File: src/rtl/coax_pkg.sv
// Shared definitions for the buffered coax host interface.
package coax_pkg;

  localparam int DATA_WIDTH_DEF = 10;

  typedef enum logic [1:0] {
    TX_IDLE = 2'd0,
    TX_SEND = 2'd1,
    TX_GAP  = 2'd2
  } tx_state_t;

endpackage

File: src/rtl/coax_fifo.sv
// Synchronous first-word-fall-through FIFO with registered occupancy/flags.
module coax_fifo #(
  parameter int WIDTH = 10,
  parameter int DEPTH = 16,
  localparam int AW = $clog2(DEPTH),
  localparam int CW = AW + 1
) (
  input  logic             clk,
  input  logic             reset,
  input  logic             push,
  input  logic [WIDTH-1:0] wdata,
  input  logic             pop,
  output logic [WIDTH-1:0] rdata,
  output logic             full,
  output logic             empty,
  output logic [CW-1:0]    count
);

  logic [WIDTH-1:0] r_mem [DEPTH];
  logic [AW-1:0]    r_wr_ptr;
  logic [AW-1:0]    r_rd_ptr;
  logic [CW-1:0]    r_count;
  logic             r_full;
  logic             r_empty;
  logic             w_do_pop;
  logic             w_do_push;
  logic [CW-1:0]    w_count_nxt;

  // A push into a full FIFO is legal when the same cycle frees a slot.
  assign w_do_pop    = pop && !r_empty;
  assign w_do_push   = push && (!r_full || w_do_pop);
  assign w_count_nxt = r_count + CW'(w_do_push) - CW'(w_do_pop);

  always_ff @(posedge clk) begin
    if (reset) begin
      r_wr_ptr <= '0;
      r_rd_ptr <= '0;
      r_count  <= '0;
      r_full   <= 1'b0;
      r_empty  <= 1'b1;
    end else begin
      if (w_do_push) r_wr_ptr <= r_wr_ptr + AW'(1);
      if (w_do_pop)  r_rd_ptr <= r_rd_ptr + AW'(1);
      r_count <= w_count_nxt;
      r_full  <= (w_count_nxt == CW'(DEPTH));
      r_empty <= (w_count_nxt == '0);
    end
  end

  always_ff @(posedge clk) begin
    if (w_do_push) r_mem[r_wr_ptr] <= wdata;
  end

  assign rdata = r_mem[r_rd_ptr];
  assign full  = r_full;
  assign empty = r_empty;
  assign count = r_count;

endmodule

File: src/rtl/coax_buffered_interface.sv
// Host-side TX/RX buffering between the host bus and the coax_tx/coax_rx pair,
// with stream or commit-then-burst transmit and sticky RX overflow.
module coax_buffered_interface
  import coax_pkg::*;
#(
  parameter int DATA_WIDTH = DATA_WIDTH_DEF,
  parameter int TX_DEPTH   = 16,
  parameter int RX_DEPTH   = 16
) (
  input  logic                      clk,
  input  logic                      reset,
  input  logic                      host_tx_write,
  input  logic [DATA_WIDTH-1:0]     host_tx_data,
  input  logic                      host_tx_commit,
  input  logic                      tx_burst,
  output logic                      host_tx_full,
  output logic [$clog2(TX_DEPTH):0] host_tx_count,
  input  logic                      host_rx_read,
  output logic [DATA_WIDTH-1:0]     host_rx_data,
  output logic                      host_rx_empty,
  output logic [$clog2(RX_DEPTH):0] host_rx_count,
  output logic                      host_rx_overflow,
  input  logic                      host_overflow_clear,
  output logic                      tx_load,
  output logic [DATA_WIDTH-1:0]     tx_data,
  input  logic                      tx_full,
  input  logic [DATA_WIDTH-1:0]     rx_data,
  input  logic                      rx_data_available,
  output logic                      rx_data_read
);

  tx_state_t             r_state;
  tx_state_t             w_state_nxt;
  logic                  w_tx_push;
  logic                  w_tx_empty;
  logic [DATA_WIDTH-1:0] w_tx_head;
  logic                  w_tx_load_nxt;
  logic                  r_tx_load;
  logic [DATA_WIDTH-1:0] r_tx_data;

  logic                  w_rx_capture;
  logic                  w_rx_full;
  logic                  w_rx_drop;
  logic                  r_rx_data_read;
  logic [DATA_WIDTH-1:0] r_rx_word;
  logic                  r_rx_overflow;

  assign w_tx_push = host_tx_write && !host_tx_full;

  coax_fifo #(.WIDTH(DATA_WIDTH), .DEPTH(TX_DEPTH)) u_tx_fifo (
    .clk   (clk),
    .reset (reset),
    .push  (w_tx_push),
    .wdata (host_tx_data),
    .pop   (w_tx_load_nxt),
    .rdata (w_tx_head),
    .full  (host_tx_full),
    .empty (w_tx_empty),
    .count (host_tx_count)
  );

  always_ff @(posedge clk) begin
    if (reset) r_state <= TX_IDLE;
    else       r_state <= w_state_nxt;
  end

  // Leaving IDLE counts the word being written this cycle, so a write reaches SEND one cycle later.
  always_comb begin
    w_state_nxt = r_state;
    case (r_state)
      TX_IDLE: if ((w_tx_push || !w_tx_empty) && (!tx_burst || host_tx_commit))
                 w_state_nxt = TX_SEND;
      TX_SEND: if (w_tx_empty)   w_state_nxt = TX_IDLE;
               else if (!tx_full) w_state_nxt = TX_GAP;
      TX_GAP:  w_state_nxt = TX_SEND;
      default: w_state_nxt = TX_IDLE;
    endcase
  end

  always_comb begin
    w_tx_load_nxt = (r_state == TX_SEND) && !w_tx_empty && !tx_full;
  end

  always_ff @(posedge clk) begin
    if (reset) r_tx_load <= 1'b0;
    else       r_tx_load <= w_tx_load_nxt;
  end

  always_ff @(posedge clk) begin
    if (w_tx_load_nxt) r_tx_data <= w_tx_head;
  end

  // The word is latched on capture and pushed while rx_data_read is high.
  assign w_rx_capture = rx_data_available && !r_rx_data_read;
  assign w_rx_drop    = r_rx_data_read && w_rx_full && !host_rx_read;

  always_ff @(posedge clk) begin
    if (reset) begin
      r_rx_data_read <= 1'b0;
      r_rx_overflow  <= 1'b0;
    end else begin
      r_rx_data_read <= w_rx_capture;
      if (w_rx_drop)                r_rx_overflow <= 1'b1;
      else if (host_overflow_clear) r_rx_overflow <= 1'b0;
    end
  end

  always_ff @(posedge clk) begin
    if (w_rx_capture) r_rx_word <= rx_data;
  end

  coax_fifo #(.WIDTH(DATA_WIDTH), .DEPTH(RX_DEPTH)) u_rx_fifo (
    .clk   (clk),
    .reset (reset),
    .push  (r_rx_data_read),
    .wdata (r_rx_word),
    .pop   (host_rx_read),
    .rdata (host_rx_data),
    .full  (w_rx_full),
    .empty (host_rx_empty),
    .count (host_rx_count)
  );

  assign tx_load          = r_tx_load;
  assign tx_data          = r_tx_data;
  assign rx_data_read     = r_rx_data_read;
  assign host_rx_overflow = r_rx_overflow;

endmodule
File: config.mk
export PLATFORM = asap7
export DESIGN_NAME = coax_buffered_interface
export DESIGN_NICKNAME = d
export VERILOG_FILES = /design/src/rtl/coax_pkg.sv /design/src/rtl/coax_fifo.sv /design/src/rtl/coax_buffered_interface.sv
export SDC_FILE = /design/constraint.sdc
export NUM_CORES = 1
export LEC_CHECK = 0
export BUFFER_PORTS_ARGS = -buffer_cell BUFx2_ASAP7_75t_R
export CORE_MARGIN = 1
export CORE_UTILIZATION = 35
export CORNER = BC
export CTS_CLUSTER_DIAMETER = 50
export DETAILED_ROUTE_END_ITERATION = 7
export HOLD_SLACK_MARGIN = 5.0
export SETUP_SLACK_MARGIN = 10.0
export SYNTH_ARGS = -nofsm -noshare
export SYNTH_HDL_FRONTEND = slang
export SYNTH_HIERARCHICAL = 1
export SYNTH_MINIMUM_KEEP_SIZE = 0
export SYNTH_SLANG_ARGS = --single-unit
File: constraint.sdc
# times in ps, capacitances in fF
create_clock -name clk -period 310 [get_ports clk]
set_input_delay 15.5 -clock clk [delete_from_list [all_inputs] [get_ports clk]]
set_output_delay 15.5 -clock clk [all_outputs]
set_load 2 [all_outputs]
==> Word-level counts from Yosys, hierarchy flattened <==
Memory sizes are Yosys's and may differ from the RTL's. A register that Yosys moved wholly into a read port is not among the register bits.
Index checks and enable logic that the tools add are counted.
{ "op_classes": {"add_sub_neg": 8, "mul": 0, "n_div": 0, "magnitude_cmp": 0, "n_eq_ne": 6, "shifts": 0, "n_mux": 12, "bitwise": 0, "n_reduce_logical": 28} }
{ "ops": {"columns": ["op", "count"], "rows": [
  ["adder 4 x 1 -> 4 bit, second input constant", 4],
  ["logical AND 1 bit", 11],
  ["adder 5 x 1 -> 5 bit", 2],
  ["equality test 5 bit, second input constant", 2],
  ["zero test 5 bit", 2],
  ["subtractor 5 x 1 -> 5 bit", 2],
  ["zero test 1 bit", 8],
  ["two-way mux 4 bit", 2],
  ["two-way mux 1 bit", 6],
  ["two-way mux 2 bit", 3],
  ["one-hot mux 2 bit (3 select lines)", 1],
  ["logical OR 1 bit", 4],
  ["inequality test 3 x 2 -> 1 bit, second input constant", 1],
  ["equality test 2 x 1 -> 1 bit, second input constant", 1],
  ["equality test 2 bit, second input constant", 1],
  ["zero test 2 bit", 1],
  ["inequality test 2 bit, second input constant", 1],
  ["AND reduction 2 bit", 1],
  ["nonzero test 2 bit", 1]
]} }
{ "word_totals": {"reg_bits": 45, "latch_bits": 0, "ram_bits": 320, "romBits": 0, "input_bits": 29, "out_inout_bits": 35, "word_cells": 71, "mem_count": 2} }
{ "memory_table": {"columns": ["name", "depth", "width", "read_ports", "rd_clocked_by_memory_dff", "write_ports", "line", "text"], "rows": [
  ["u_rx_fifo.r_mem", 16, 10, 1, 1, 1, "coax_fifo.sv:19", "logic [WIDTH-1:0] r_mem [DEPTH];"],
  ["u_tx_fifo.r_mem", 16, 10, 1, 1, 1, "coax_fifo.sv:19", null]
]} }

==> Depth between registers and ports, before layout <==
Gate-level depths: netlist of the first run.
{ "depth": {"word_depth": 9, "depth_mapped": 13, "mapped_depth_nobuf": 12} }

==> Cells and area by module <==
Netlist of the first run, hierarchy kept.
{ "by_module_without_submodules": {"columns": ["module", "n_inst", "cells_per_inst", "area_per_inst_um2", "seq_area_each_um2"], "rows": [
  ["coax_fifo at u_tx_fifo", 1, 978, 122.428, 52.196],
  ["coax_fifo at u_rx_fifo", 1, 976, 122.195, 52.196],
  ["coax_buffered_interface", 1, 114, 13.880, 7.290]
]} }

==> Worst setup path after synthesis of the first run <==
Ideal clock, no wire load.
{ "synth_timing": {"kind": "register to register", "startpoint": "register u_tx_fifo.r_empty (netlist: u_tx_fifo/empty)", "endpoint": "register u_tx_fifo.r_full (netlist: u_tx_fifo/full)", "arrival_time_ps": 294.7, "slack_ps": 0.2, "path_stages_with_launch": 13, "n_path_buf": 1, "synth_period_minus_slack_ps": 309.8, "cell_sequence": "DFFHQNx1 > INVx1 > OR4x1 > INVx1 > BUFx6f > AND2x2 > AND2x2 > OAI21x1 > FAx1 > XNOR2x2 > XNOR2x2 > OR5x1 > NOR3x1"} }
{ "synth_via": {"elab_chain_cells": 9} }
{ "synth_lines": {"columns": ["element", "line", "text"], "rows": [
  ["start: declaration", "coax_fifo.sv:24", "logic r_empty;"],
  ["start signal: assignment", "coax_fifo.sv:46", "r_empty <= (w_count_nxt == '0);"],
  ["zero test 1 bit *", "coax_buffered_interface.sv:81", "w_tx_load_nxt = (r_state == TX_SEND) && !w_tx_empty && !tx_full;"],
  ["logical AND 1 bit * (2 in series)", "coax_buffered_interface.sv:81", null],
  ["via w_tx_load_nxt", "coax_buffered_interface.sv:37", "logic w_tx_load_nxt;"],
  ["logical AND 1 bit *", "coax_fifo.sv:30", "assign w_do_pop = pop && !r_empty;"],
  ["logical OR 1 bit", "coax_fifo.sv:31", "assign w_do_push = push && (!r_full || w_do_pop);"],
  ["logical AND 1 bit", "coax_fifo.sv:31", null],
  ["adder 5 x 1 -> 5 bit", "coax_fifo.sv:32", "assign w_count_nxt = r_count + CW'(w_do_push) - CW'(w_do_pop);"],
  ["subtractor 5 x 1 -> 5 bit *", "coax_fifo.sv:32", null],
  ["equality test 5 bit *", "coax_fifo.sv:45", "r_full <= (w_count_nxt == CW'(DEPTH));"],
  ["end signal: assignment", "coax_fifo.sv:45", null],
  ["end: declaration", "coax_fifo.sv:23", "logic r_full;"]
]} }
Mark *: on every way through the listed nets, which the timed path passes. The rest lies on a longest branch.
A chain may end at the register's enable or synchronous reset.

==> metrics.yaml, run 1 <==
place:
  dpl.hpwl_um: 3540
  gp_congestion: 0.563
  port_buffers: 63
  dpl_cell_area_um2: 262
  placed_cells: 2263
clock_tree:
  htreeDepth: 1
  clockBufferDepth: 3
  cts_tree: "done"
  cts_made_buffers: 21
  clk_pin_slew_ps: 15
  clock_latency_ps: 71
  cts_root_buf: "BUFx8"
  clock_sinks: 383
floorplanning:
  pin_count: 64
  core_area_um2: 732
  die_w_um: 29.2
  dieHeight_um: 29.2
  die_area_um2: 851
  initial_core_util_pct: 35.3
  rows: 100
synth:
  synth_warnings: 34
  synthArstFlopShare_pct: 0
  yosysMostFrequentCell: "DFFHQNx1"
  ys_top_cells_by_count: "DFFHQNx1, AO21x1, NAND2x1"
  synth_top_cell_by_area: "DFFHQNx1"
  synth.ff_latch_count: 383
  ys_top_cells_by_area: "DFFHQNx1, AO21x1, NAND2x1, OA211x2, NOR2x1"
  syn_inst: 2068
  syn-cell-area_um2: 259
  synth_top_area_share_pct: 43.2
  synth_cell_type_count: 32
  seq_area_frac_synth_pct: 43.2
  syn_avg_cell_area_um2: 0.125
  synth_nets: 2099
  synth_ff_type: "DFFHQNx1"
worst_setup_path:
  r2r_start: "u_tx_fifo/full"
  endpoint_kind: "output port"
  r2r_cells: 11
  cp_top_family: "buffers and inverters"
  worstPathCellList: "BUFx3 -> INVx1 -> OR3x1 -> AND3x1 -> AO21x1 -> BUFx2"
  worstReg2RegEnd: "u_tx_fifo/empty"
  critPathLaunchType: "flip-flop"
  cp.arrival_ps: 274
  slowest_delay_ps: 52
  cp_max_fo: 19
  worstSetupPathDepth: 6
  slowest_stage: "INVx1"
  critical_path_class: "reg -> out"
  ff2ff_setup_slack_ps: 21
  cp.required_ps: 295
  crit_buf_inv: 3
routing:
  wl_per_cell_um: 2.28
  ant_nets: 0
  wl_m4_um: 293
  wl_m3_um: 2750
  firstDrtPassIters: 4
  routed_wl_um: 5500
  drc: 0
  wl_m2_um: 2370
  drt_iter0_drc: 419
  routed_via_density: 7.16
  via_count: 17290
sta:
  tns_ps: 0
  finalCritPeriodShare_pct: 93.5
  finClkSkew_ps: 7.98
  clock.fmax_mhz: 3450
  final_hold_viol_count: 0
  rsz0062_at_grt: "yes"
  worstMarginPinSlew_ps: 170
  timing.final.max_slew_violations: 0
  slew-limit-headroom_pct: 46.9
  holdWs_ps: 6.97
  fin_crit_ps: 290
  setup_violations: 0
cells_and_area:
  finalInstanceArea_um2: 281
  area.growth.synth_to_final_pct: 8.56
  instances_no_fill: 2414
  fin_nets: 2185
  drive_gt1_share_pct: 29.2
  diodes: 0
hold_path:
  min_to: "u_tx_fifo/r_mem[1][4]"
  hp-class: "in -> reg"
  min-delay-start: "host_tx_data[4]"
  hold_depth: 4
status:
  status: "finished clean"
power_and_ir_drop:
  power.internal_mw: 3.77
  worst_ir_drop_vdd_uv: 8450
  sw_frac_of_total_pct: 27.9
  power.leakage_nw: 191
  combPwrFrac_pct: 26.4
  pwr-share-seq_pct: 47.6
  power_density_nw_per_um2: 18600
  clockPowerShare_pct: 26.0
  p_sw_mw: 1.46
global_routing:
  grt_pass1_vias: 15853
  grt_max_degree: 85
  gr-total-overflow: 0
  grt.total_usage_pct: 7.48
  grt_pass1_wl_um: 8380
run:
  max-cap-violations: 0
## worst reg2reg max path: stages (launching register included)
cell and delay [ps]:
DFFHQNx1 46, INVx1 12, INVx1 10, AND2x2 28
AND2x2 22, AND2x2 19, OAI21x1 10, FAx1 29
XNOR2x2 28, XNOR2x2 26, OR5x1 39, OAI21x1 11
## sequential cells by signal (all words and copies together), names as in the netlist, named ones only
signal / count
u_rx_fifo/r_rd_ptr: 4
u_tx_fifo/empty: 1
u_rx_fifo/count: 5
rx_data_read: 1
u_rx_fifo/r_mem: 160
r_state: 2
u_rx_fifo/empty: 1
u_tx_fifo/r_wr_ptr: 4
u_rx_fifo/r_wr_ptr: 4
u_tx_fifo/count: 5
tx_load: 1
u_tx_fifo/r_rd_ptr: 4
r_rx_word: 10
u_rx_fifo/full: 1
u_tx_fifo/r_mem: 160
host_rx_overflow: 1
tx_data: 10
u_tx_fifo/full: 1
## area by class of cell
cell class	instances	area [µm²]
Multi-Input combinational cell	1316	125
Clock buffer	29	7.70
Sequential cell	383	112
Inverter	208	9.20
Timing Repair Buffer	224	18.9
Clock inverter	3	0.583
Fill cell	3466	451
Tap cell	251	7.32
## layout by cell type, fill, tap and decap left out, types with 5 or more instances in the layout
cell / instances
NOR2x1: 174
AND2x2: 38
OA21x2: 139
AND4x1: 10
DFFHQNx1: 378
BUFx3: 32
BUFx2: 177
OR2x2: 24
OAI21x1: 26
AND3x1: 96
XNOR2x2: 12
DFFHQNx2: 5
AO21x1: 288
INVx1: 203
NAND2x1: 276
OA211x2: 143
BUFx6f: 12
OR3x1: 48
OR4x1: 14
BUFx16f: 20
## how the worst max path moves through the flow
stage                    startpoint         endpoint  slack, ps
floorplan           u_tx_fifo/empty  u_tx_fifo/empty          7
global placement     u_tx_fifo/full  u_tx_fifo/empty         28
detailed placement   u_tx_fifo/full  u_tx_fifo/empty         22
CTS                       flip-flop  host_rx_data[4]          9
global route              flip-flop  host_rx_data[7]          8
finish                    flip-flop  host_rx_data[9]         20
## per-layer routing
| metal | vias up | global-route usage [%] | part of all wire, % |
|---|---|---|---|
| M5 | 0 | 0.956 | 1.6 |
| M1 | 6971 | - | - |
| M2 | 9584 | 18.2 | 43 |
| M3 | 657 | 16.0 | 50 |
| M4 | 78 | 0.977 | 5.3 |
| M6 | 0 | 0 | 0 |
| M7 | - | 0 | 0 |
## per-stage QoR
| stage | utilization (%) | worst slack, ps | total power [mW] |
|---|---|---|---|
| 2_1_floorplan | - | 6.84 | 3.67 |
| 3_3_place_gp | 35.8 | 27.8 | 3.86 |
| 3_5_place_dp | 35.8 | 21.9 | 3.87 |
| 4_1_cts | 38.1 | 9.24 | 5.22 |
| 5_1_grt | 38.3 | 8.36 | 5.37 |
| 6_report | 38.3 | 20.1 | 5.23 |
## power by group through the flow
stage                     Clock, mW  Combinational [mW]  Sequential (mW)
after floorplan                   0                1.14             2.53
after detailed placement          0                1.31             2.56
after global placement            0                1.30             2.55
final                          1.36                1.38             2.49
after CTS                      1.38                1.35             2.49
after global routing           1.43                1.44             2.50
## timing repair
action | 4_1_cts | 5_1_grt
hold buffers | 110 | 1
gates resized for setup | 4 | 22
cloned | 0 | 3
pin swaps | 0 | 3
hold endpoints to repair | 195 | 1
setup buffers | 1 | 4
setup endpoints to repair | 10 | 10
## kinds of logic after synthesis
| logic type | synth area share [%] |
|---|---|
| simple gates | 24.0 |
| compound gates | 23.2 |
| flops | 43.2 |
| buf+inv | 8.44 |
| xor+xnor | 1.00 |
| fa+ha+maj | 0.158 |
No activity file was read; power rests on OpenSTA's default activity.
==> run 2: changes to the inputs <==
- ABC_CLOCK_PERIOD_IN_PS: unset -> 310
- CORE_MARGIN: 1 -> 0.5
- RECOVER_POWER: unset -> 50
==> run 2 against run 1 <==
  * Register-to-register slack about the same
  * Sequential cell count stayed put
  * Wire length down 3.3%
  * First-iteration DRC count up 3.1%
  * Worst hold slack better by 2.9 ps
  * Clock power barely moved
  * Non-clock buffer count decreased by 3
  * Sequential share of layout area up 0.069 points
  * Die area shrank 6.7%
  * Utilization down 0.072 points
  * Critical path type unchanged
  * Largest cell class unchanged
==> metrics.yaml, run 2 (synthesized netlist as in run 1, its figures left out) <==
worst_setup_path:
  cp.arrival_ps: 294  # was 274 ps
  critical_path_class: "reg -> out"  # unchanged
  cp_max_fo: 72  # was 19
  crit_end: "host_rx_data[6]"  # was host_rx_data[9]
  ff2ff_setup_slack_ps: 22  # was 21 ps
  worstReg2RegEnd: "u_tx_fifo/empty"  # unchanged
  r2r_cells: 11  # unchanged
  cp.required_ps: 295  # about the same
  endpoint_kind: "output port"  # unchanged
  r2r_start: "u_tx_fifo/empty"  # was u_tx_fifo/full
  critPathLaunchType: "flip-flop"  # unchanged
power_and_ir_drop:
  combPwrFrac_pct: 26.1  # was 26.4%
  clockPowerShare_pct: 26.5  # was 26.0%
  power.internal_mw: 3.79  # was 3.77 mW
  worst_ir_drop_vdd_uv: 7630  # was 8450 µV
  p_sw_mw: 1.46  # about the same
  power_density_nw_per_um2: 18700  # was 18600 nW/µm²
  power.leakage_nw: 189  # was 191 nW
  sw_frac_of_total_pct: 27.9  # about the same
  pwr-share-seq_pct: 47.4  # was 47.6%
  power.total_mw: 5.25  # was 5.23 mW
clock_tree:
  clk_pin_slew_ps: 14  # was 15 ps
  cts_root_buf: "BUFx8"  # unchanged
  cts_tree: "done"  # unchanged
  clockBufferDepth: 3  # unchanged
  cts_made_buffers: 21  # unchanged
  clock_sinks: 383  # unchanged
  clock_latency_ps: 69  # was 71 ps
  htreeDepth: 1  # unchanged
global_routing:
  grt.total_usage_pct: 7.83  # was 7.48%
  grt_util_m4_pct: 1.32  # was 0.977%
  gr-total-overflow: 0  # unchanged
  grt_pass1_wl_um: 8140  # was 8380 µm
  use_m3_pct: 16.8  # was 16.0%
  grtUsagem2_pct: 18.7  # was 18.2%
  grt_pass1_vias: 15634  # was 15.9k
  grt_max_degree: 73  # was 85
  busiest_layer: "M2"  # unchanged
place:
  dpl.hpwl_um: 3380  # was 3540 µm
  port_buffers: 63  # unchanged
  gp_congestion: 0.542  # was 0.563
floorplanning:
  rows: 100  # unchanged
  pin_count: 64  # unchanged
  die_w_um: 28.2  # was 29.2 µm
  core_area_um2: 732  # unchanged
  dieHeight_um: 28.2  # was 29.2 µm
  initial_core_util_pct: 35.3  # unchanged
  die_area_um2: 794  # was 851 µm²
routing:
  ant_nets: 0  # unchanged
  routed_via_density: 7.10  # was 7.16
  drt_iter0_drc: 432  # was 419
  drc: 0  # unchanged
  routed_wl_um: 5320  # was 5500 µm
  wl_per_cell_um: 2.20  # was 2.28 µm
  firstDrtPassIters: 3  # was 4
  via_count: 17138  # was 17.3k
  wl_m2_um: 2230  # was 2370 µm
  wl_m4_um: 324  # was 293 µm
  wl_m3_um: 2690  # was 2750 µm
cells_and_area:
  drive_gt1_share_pct: 29.2  # about the same
  top_regs: "u_rx_fifo/r_mem (160), u_tx_fifo/r_mem (160)"  # unchanged
  area.growth.synth_to_final_pct: 8.36  # was 8.56%
  fin_nets: 2182  # was 2185
  layout_common_cells: "DFFHQNx1, AO21x1, NAND2x1"  # unchanged
  diodes: 0  # unchanged
  layout_commonest_cell: "DFFHQNx1"  # unchanged
sta:
  worstMarginPinSlew_ps: 142  # was 170 ps
  rsz0062_at_grt: "yes"  # unchanged
  timing.final.max_slew_violations: 0  # unchanged
  finalCritPeriodShare_pct: 99.9  # was 93.5%
  setup_violations: 0  # unchanged
  clock.fmax_mhz: 3230  # was 3450 MHz
  tns_ps: 0  # unchanged
  finClkSkew_ps: 6.15  # was 7.98 ps
  fin_crit_ps: 310  # was 290 ps
  slew-limit-headroom_pct: 55.5  # was 46.9%
  final_hold_viol_count: 0  # unchanged
status:
  status: "finished clean"  # unchanged
hold_path:
  hp-class: "in -> reg"  # unchanged
run:
  max-cap-violations: 0  # unchanged
-- run 2: cell types whose count changed in the layout (fill, tap and decap cells not counted), moves of 3 or more --
cell | before | now
BUFx4f | 2 | 5
BUFx2 | 177 | 189
BUFx6f | 12 | 4
BUFx3 | 32 | 27
-- run 2: metrics by stage --
| step | utilization (%) | hold WS [ps] | cell area (µm²) | worst slack (ps) | cells |
|---|---|---|---|---|---|
| floorplan | - | 11.5 | 259 | 6.84 | 2068 |
| global placement | 35.8 | 31.2 | 262 | 16.9 | 2263 |
| detailed placement | 35.8 | 31.2 | 262 | 14.7 | 2263 |
| CTS | 38.2 | 5.72 | 280 | 10.6 | 2413 |
| global route | 38.3 | 7.34 | 280 | -7.63 | 2415 |
| finish | 38.3 | 9.84 | 280 | 0.290 | 2415 |
-- run 2: per-layer routing --
metal	share of wire (%)	vias to the layer above
M7	0	-
M6	0	0
M5	1.4	0
M4	6.1	78
M3	51	635
M2	42	9455
M1	-	6970
-- run 2: worst max-delay path: stages, from the launching register on --
cell and delay [ps]:
DFFHQNx2 51, BUFx12f 20, OA211x2 51, OA21x2 18
AO21x1 18, AO21x1 18, BUFx2 17
-- run 2: worst min path at each step --
stage | cells past startpoint | slack, ps | endpoint | startpoint
floorplan | 1 | 12 | u_rx_fifo/full | reset
global placement | 2 | 31 | r_rx_word[5] | rx_data[5]
detailed placement | 2 | 31 | r_rx_word[2] | rx_data[2]
CTS | 6 | 6 | r_state[0] | tx_burst
global route | 6 | 7 | r_state[0] | tx_burst
finish | 6 | 10 | r_state[0] | tx_burst
-- run 2: what timing repair did --
item / 4_1_cts / 5_1_grt
gates cloned: 1 / 1
hold endpoints to repair: 200 / 0
resized for setup: 8 / 6
setup endpoints to repair: 10 / 10
setup buffers: 1 / 1
hold buffers: 112 / 0
pin swaps: 1 / 4
-- run 2: power groups by stage --
stage | Sequential, mW | Clock, mW | Combinational (mW)
floorplan | 2.53 | 0 | 1.14
global route | 2.50 | 1.45 | 1.43
detailed placement | 2.56 | 0 | 1.31
CTS | 2.49 | 1.40 | 1.36
finish | 2.49 | 1.39 | 1.37
global placement | 2.55 | 0 | 1.30
-- run 2: layout make-up --
| cell class | count | area [µm²] |
|---|---|---|
| fillers | 3412 | 452 |
| multi-input cells | 1316 | 125 |
| flip-flops and latches | 383 | 112 |
| repair buffers | 221 | 17.8 |
| inverters | 208 | 9.19 |
| clock buffers | 32 | 8.00 |
| well taps | 251 | 7.32 |
| clock inverters | 4 | 0.787 |
==> run 3: changes to the inputs <==
- CORE_ASPECT_RATIO: unset -> 0.75
- SETUP_SLACK_MARGIN: 10.0 -> unset
==> run 3 against run 2 <==
  * The flow now finishes with violations (negative setup slack)
  * Via count grew 3.2%
  * Register-to-register slack lost 9 ps
  * Sequential share of layout area grew 0.26 points
  * Clock skew grew 4.2 ps
  * Die area is essentially flat
  * Final cell count shrank 1.2%
  * Worst setup slack lost 6.3 ps
  * Critical path depth is the same
  * Largest cell class unchanged
==> metrics.yaml, run 3 (synthesized netlist as in run 1, its figures left out) <==
routing:
  via_count: 17688  # was 17.1k
  wl_per_cell_um: 2.30  # was 2.20 µm
  ant_nets: 0  # unchanged
  firstDrtPassIters: 4  # was 3
  drc: 0  # unchanged
  routed_via_density: 7.42  # was 7.10
  drt_iter0_drc: 348  # was 432
  routed_wl_um: 5480  # was 5320 µm
sta:
  slew-limit-headroom_pct: 49.9  # was 55.5%
  layout_setup_ws_ps: -6.03  # was 0.290 ps
  finalCritPeriodShare_pct: 102  # was 99.9%
  finClkSkew_ps: 10.4  # was 6.15 ps
  fin_crit_ps: 316  # was 310 ps
  worstMarginPinSlew_ps: 160  # was 142 ps
  timing.final.max_slew_violations: 0  # unchanged
  final_hold_viol_count: 0  # unchanged
  setup_violations: 1  # was 0
  rsz0062_at_grt: "yes"  # unchanged
  clock.fmax_mhz: 3160  # was 3230 MHz
  tns_ps: -6.03  # was 0 ps
worst_setup_path:
  worstPathCellList: "BUFx12f -> OA211x2 -> OR3x1 -> AND3x1 -> AO21x1 -> BUFx2"  # was BUFx12f -> OA211x2 -> OA21x2 -> AO21x1 -> AO21x1 -> BUFx2
  endpoint_kind: "output port"  # unchanged
  worstReg2RegEnd: "u_tx_fifo/r_mem[13][3]"  # was u_tx_fifo/empty
  crit_buf_inv: 2  # unchanged
  cp_top_family: "compound AO/OA/AOI/OAI gates"  # unchanged
  ff2ff_setup_slack_ps: 13  # was 22 ps
  cp_max_fo: 51  # was 72
  slowest_delay_ps: 53  # was 51 ps
  r2r_start: "u_tx_fifo/empty"  # unchanged
  slowest_stage: "DFFHQNx2"  # was OA211x2
  cp.arrival_ps: 301  # was 294 ps
  r2r_cells: 11  # unchanged
  critPathLaunchType: "flip-flop"  # unchanged
  critical_path_class: "reg -> out"  # unchanged
  cp.required_ps: 295  # about the same
power_and_ir_drop:
  worst_ir_drop_vdd_uv: 5910  # was 7630 µV
  power_density_nw_per_um2: 18800  # was 18700 nW/µm²
  power.leakage_nw: 188  # was 189 nW
floorplanning:
  initial_core_util_pct: 35.1  # was 35.3%
  pin_count: 64  # unchanged
  die_area_um2: 795  # was 794 µm²
  die_w_um: 32.4  # was 28.2 µm
  core_area_um2: 736  # was 732 µm²
  dieHeight_um: 24.5  # was 28.2 µm
  rows: 87  # was 100
cells_and_area:
  fin_nets: 2183  # was 2182
  layout_common_cells: "DFFHQNx1, AO21x1, NAND2x1"  # unchanged
  diodes: 0  # unchanged
  top_regs: "u_rx_fifo/r_mem (160), u_tx_fifo/r_mem (160)"  # unchanged
  fillers: 3428  # was 3412
  drive_gt1_share_pct: 29.1  # was 29.2%
  area.growth.synth_to_final_pct: 7.64  # was 8.36%
  layout_commonest_cell: "DFFHQNx1"  # unchanged
  fin_util_pct: 37.8  # was 38.3%
clock_tree:
  clock_sinks: 383  # unchanged
  htreeDepth: 1  # unchanged
  clock_latency_ps: 73  # was 69 ps
  cts_tree: "done"  # unchanged
  clockBufferDepth: 3  # unchanged
  cts_root_buf: "BUFx8"  # unchanged
  clk_pin_slew_ps: 16  # was 14 ps
  cts_setup_buffers: 0  # was 1
  cts_made_buffers: 21  # unchanged
global_routing:
  grt_pass1_wl_um: 8390  # was 8140 µm
  gr-total-overflow: 0  # unchanged
  grt.total_usage_pct: 8.07  # was 7.83%
  grt_pass1_vias: 15826  # was 15.6k
  grt_max_degree: 73  # unchanged
status:
  violations: "negative setup slack"
  status: "complete, but fails checks"  # was finished clean
hold_path:
  hp-class: "in -> reg"  # unchanged
  hold_depth: 4  # was 6
  min_to: "u_rx_fifo/empty"  # was r_state[0]
  min-delay-start: "reset"  # was tx_burst
place:
  gp_congestion: 0.548  # was 0.542
  port_buffers: 63  # unchanged
  dpl.hpwl_um: 3530  # was 3380 µm
run:
  max-cap-violations: 0  # unchanged
## run 3: cell count changes in the layout (fill, tap and decap cells not counted), sizes merged
cell     change
BUF          +4
CKINVDC      -1
## run 3: layer usage
layer	global-route usage, %	routed length, µm	vias up
M1	-	-	6972
M2	22.7	2550	9755
M3	14.4	2350	875
M4	1.50	487	86
M5	0.990	90	0
M6	0	0	0
M7	0	0	-
## run 3: worst max-delay path by stage
stage | cells after the start | from | end
after floorplan | 12 | u_tx_fifo/empty | u_tx_fifo/full
after global placement | 11 | u_tx_fifo/empty | u_tx_fifo/full
after detailed placement | 11 | u_tx_fifo/empty | u_tx_fifo/full
after CTS | 6 | flip-flop | host_rx_data[1]
after global routing | 6 | flip-flop | host_rx_data[1]
final | 6 | flip-flop | host_rx_data[1]
## run 3: final cells by class
cell class              count  area, µm²  area share [%]
well taps                 218       6.36            2.28
inverters                 208       9.17            3.30
multi-input cells        1316        125            44.9
clock inverters             3      0.598           0.215
repair buffers            222       17.4            6.24
clock buffers              35       8.05            2.89
flip-flops and latches    383        112            40.2
## run 3: timing repair
| item | in CTS | in global routing |
|---|---|---|
| setup endpoints to repair | 0 | 10 |
| hold buffers | 109 | 0 |
| endpoints found under the hold margin | 199 | 0 |
| resized for setup | 0 | 12 |
## run 3: worst min-delay path: stages
cell     delay [ps]
BUFx2            11
BUFx2            20
INVx1            31
OAI21x1           9
## run 3: where the power goes
part	switching [mW]	internal (mW)	leakage, nW	total [mW]
sequential	0.194	2.30	53.9	2.49
clock	0.671	0.723	8.13	1.39
combinational	0.594	0.749	125	1.34
total	1.46	3.77	188	5.23
## run 3: stage by stage
| step | instance area [µm²] | instances | hold slack [ps] | power (mW) | worst slack (ps) |
|---|---|---|---|---|---|
| 6_report | 278 | 2385 | 2.42 | 5.23 | -6.03 |
| 3_3_place_gp | 261 | 2237 | 30.9 | 3.84 | 23.8 |
| 2_1_floorplan | 259 | 2068 | 11.5 | 3.67 | 0.235 |
| 5_1_grt | 278 | 2385 | 6.06 | 5.37 | -2.12 |
| 4_1_cts | 278 | 2384 | 5.15 | 5.25 | 1.11 |
| 3_5_place_dp | 261 | 2237 | 31.0 | 3.86 | 23.0 |
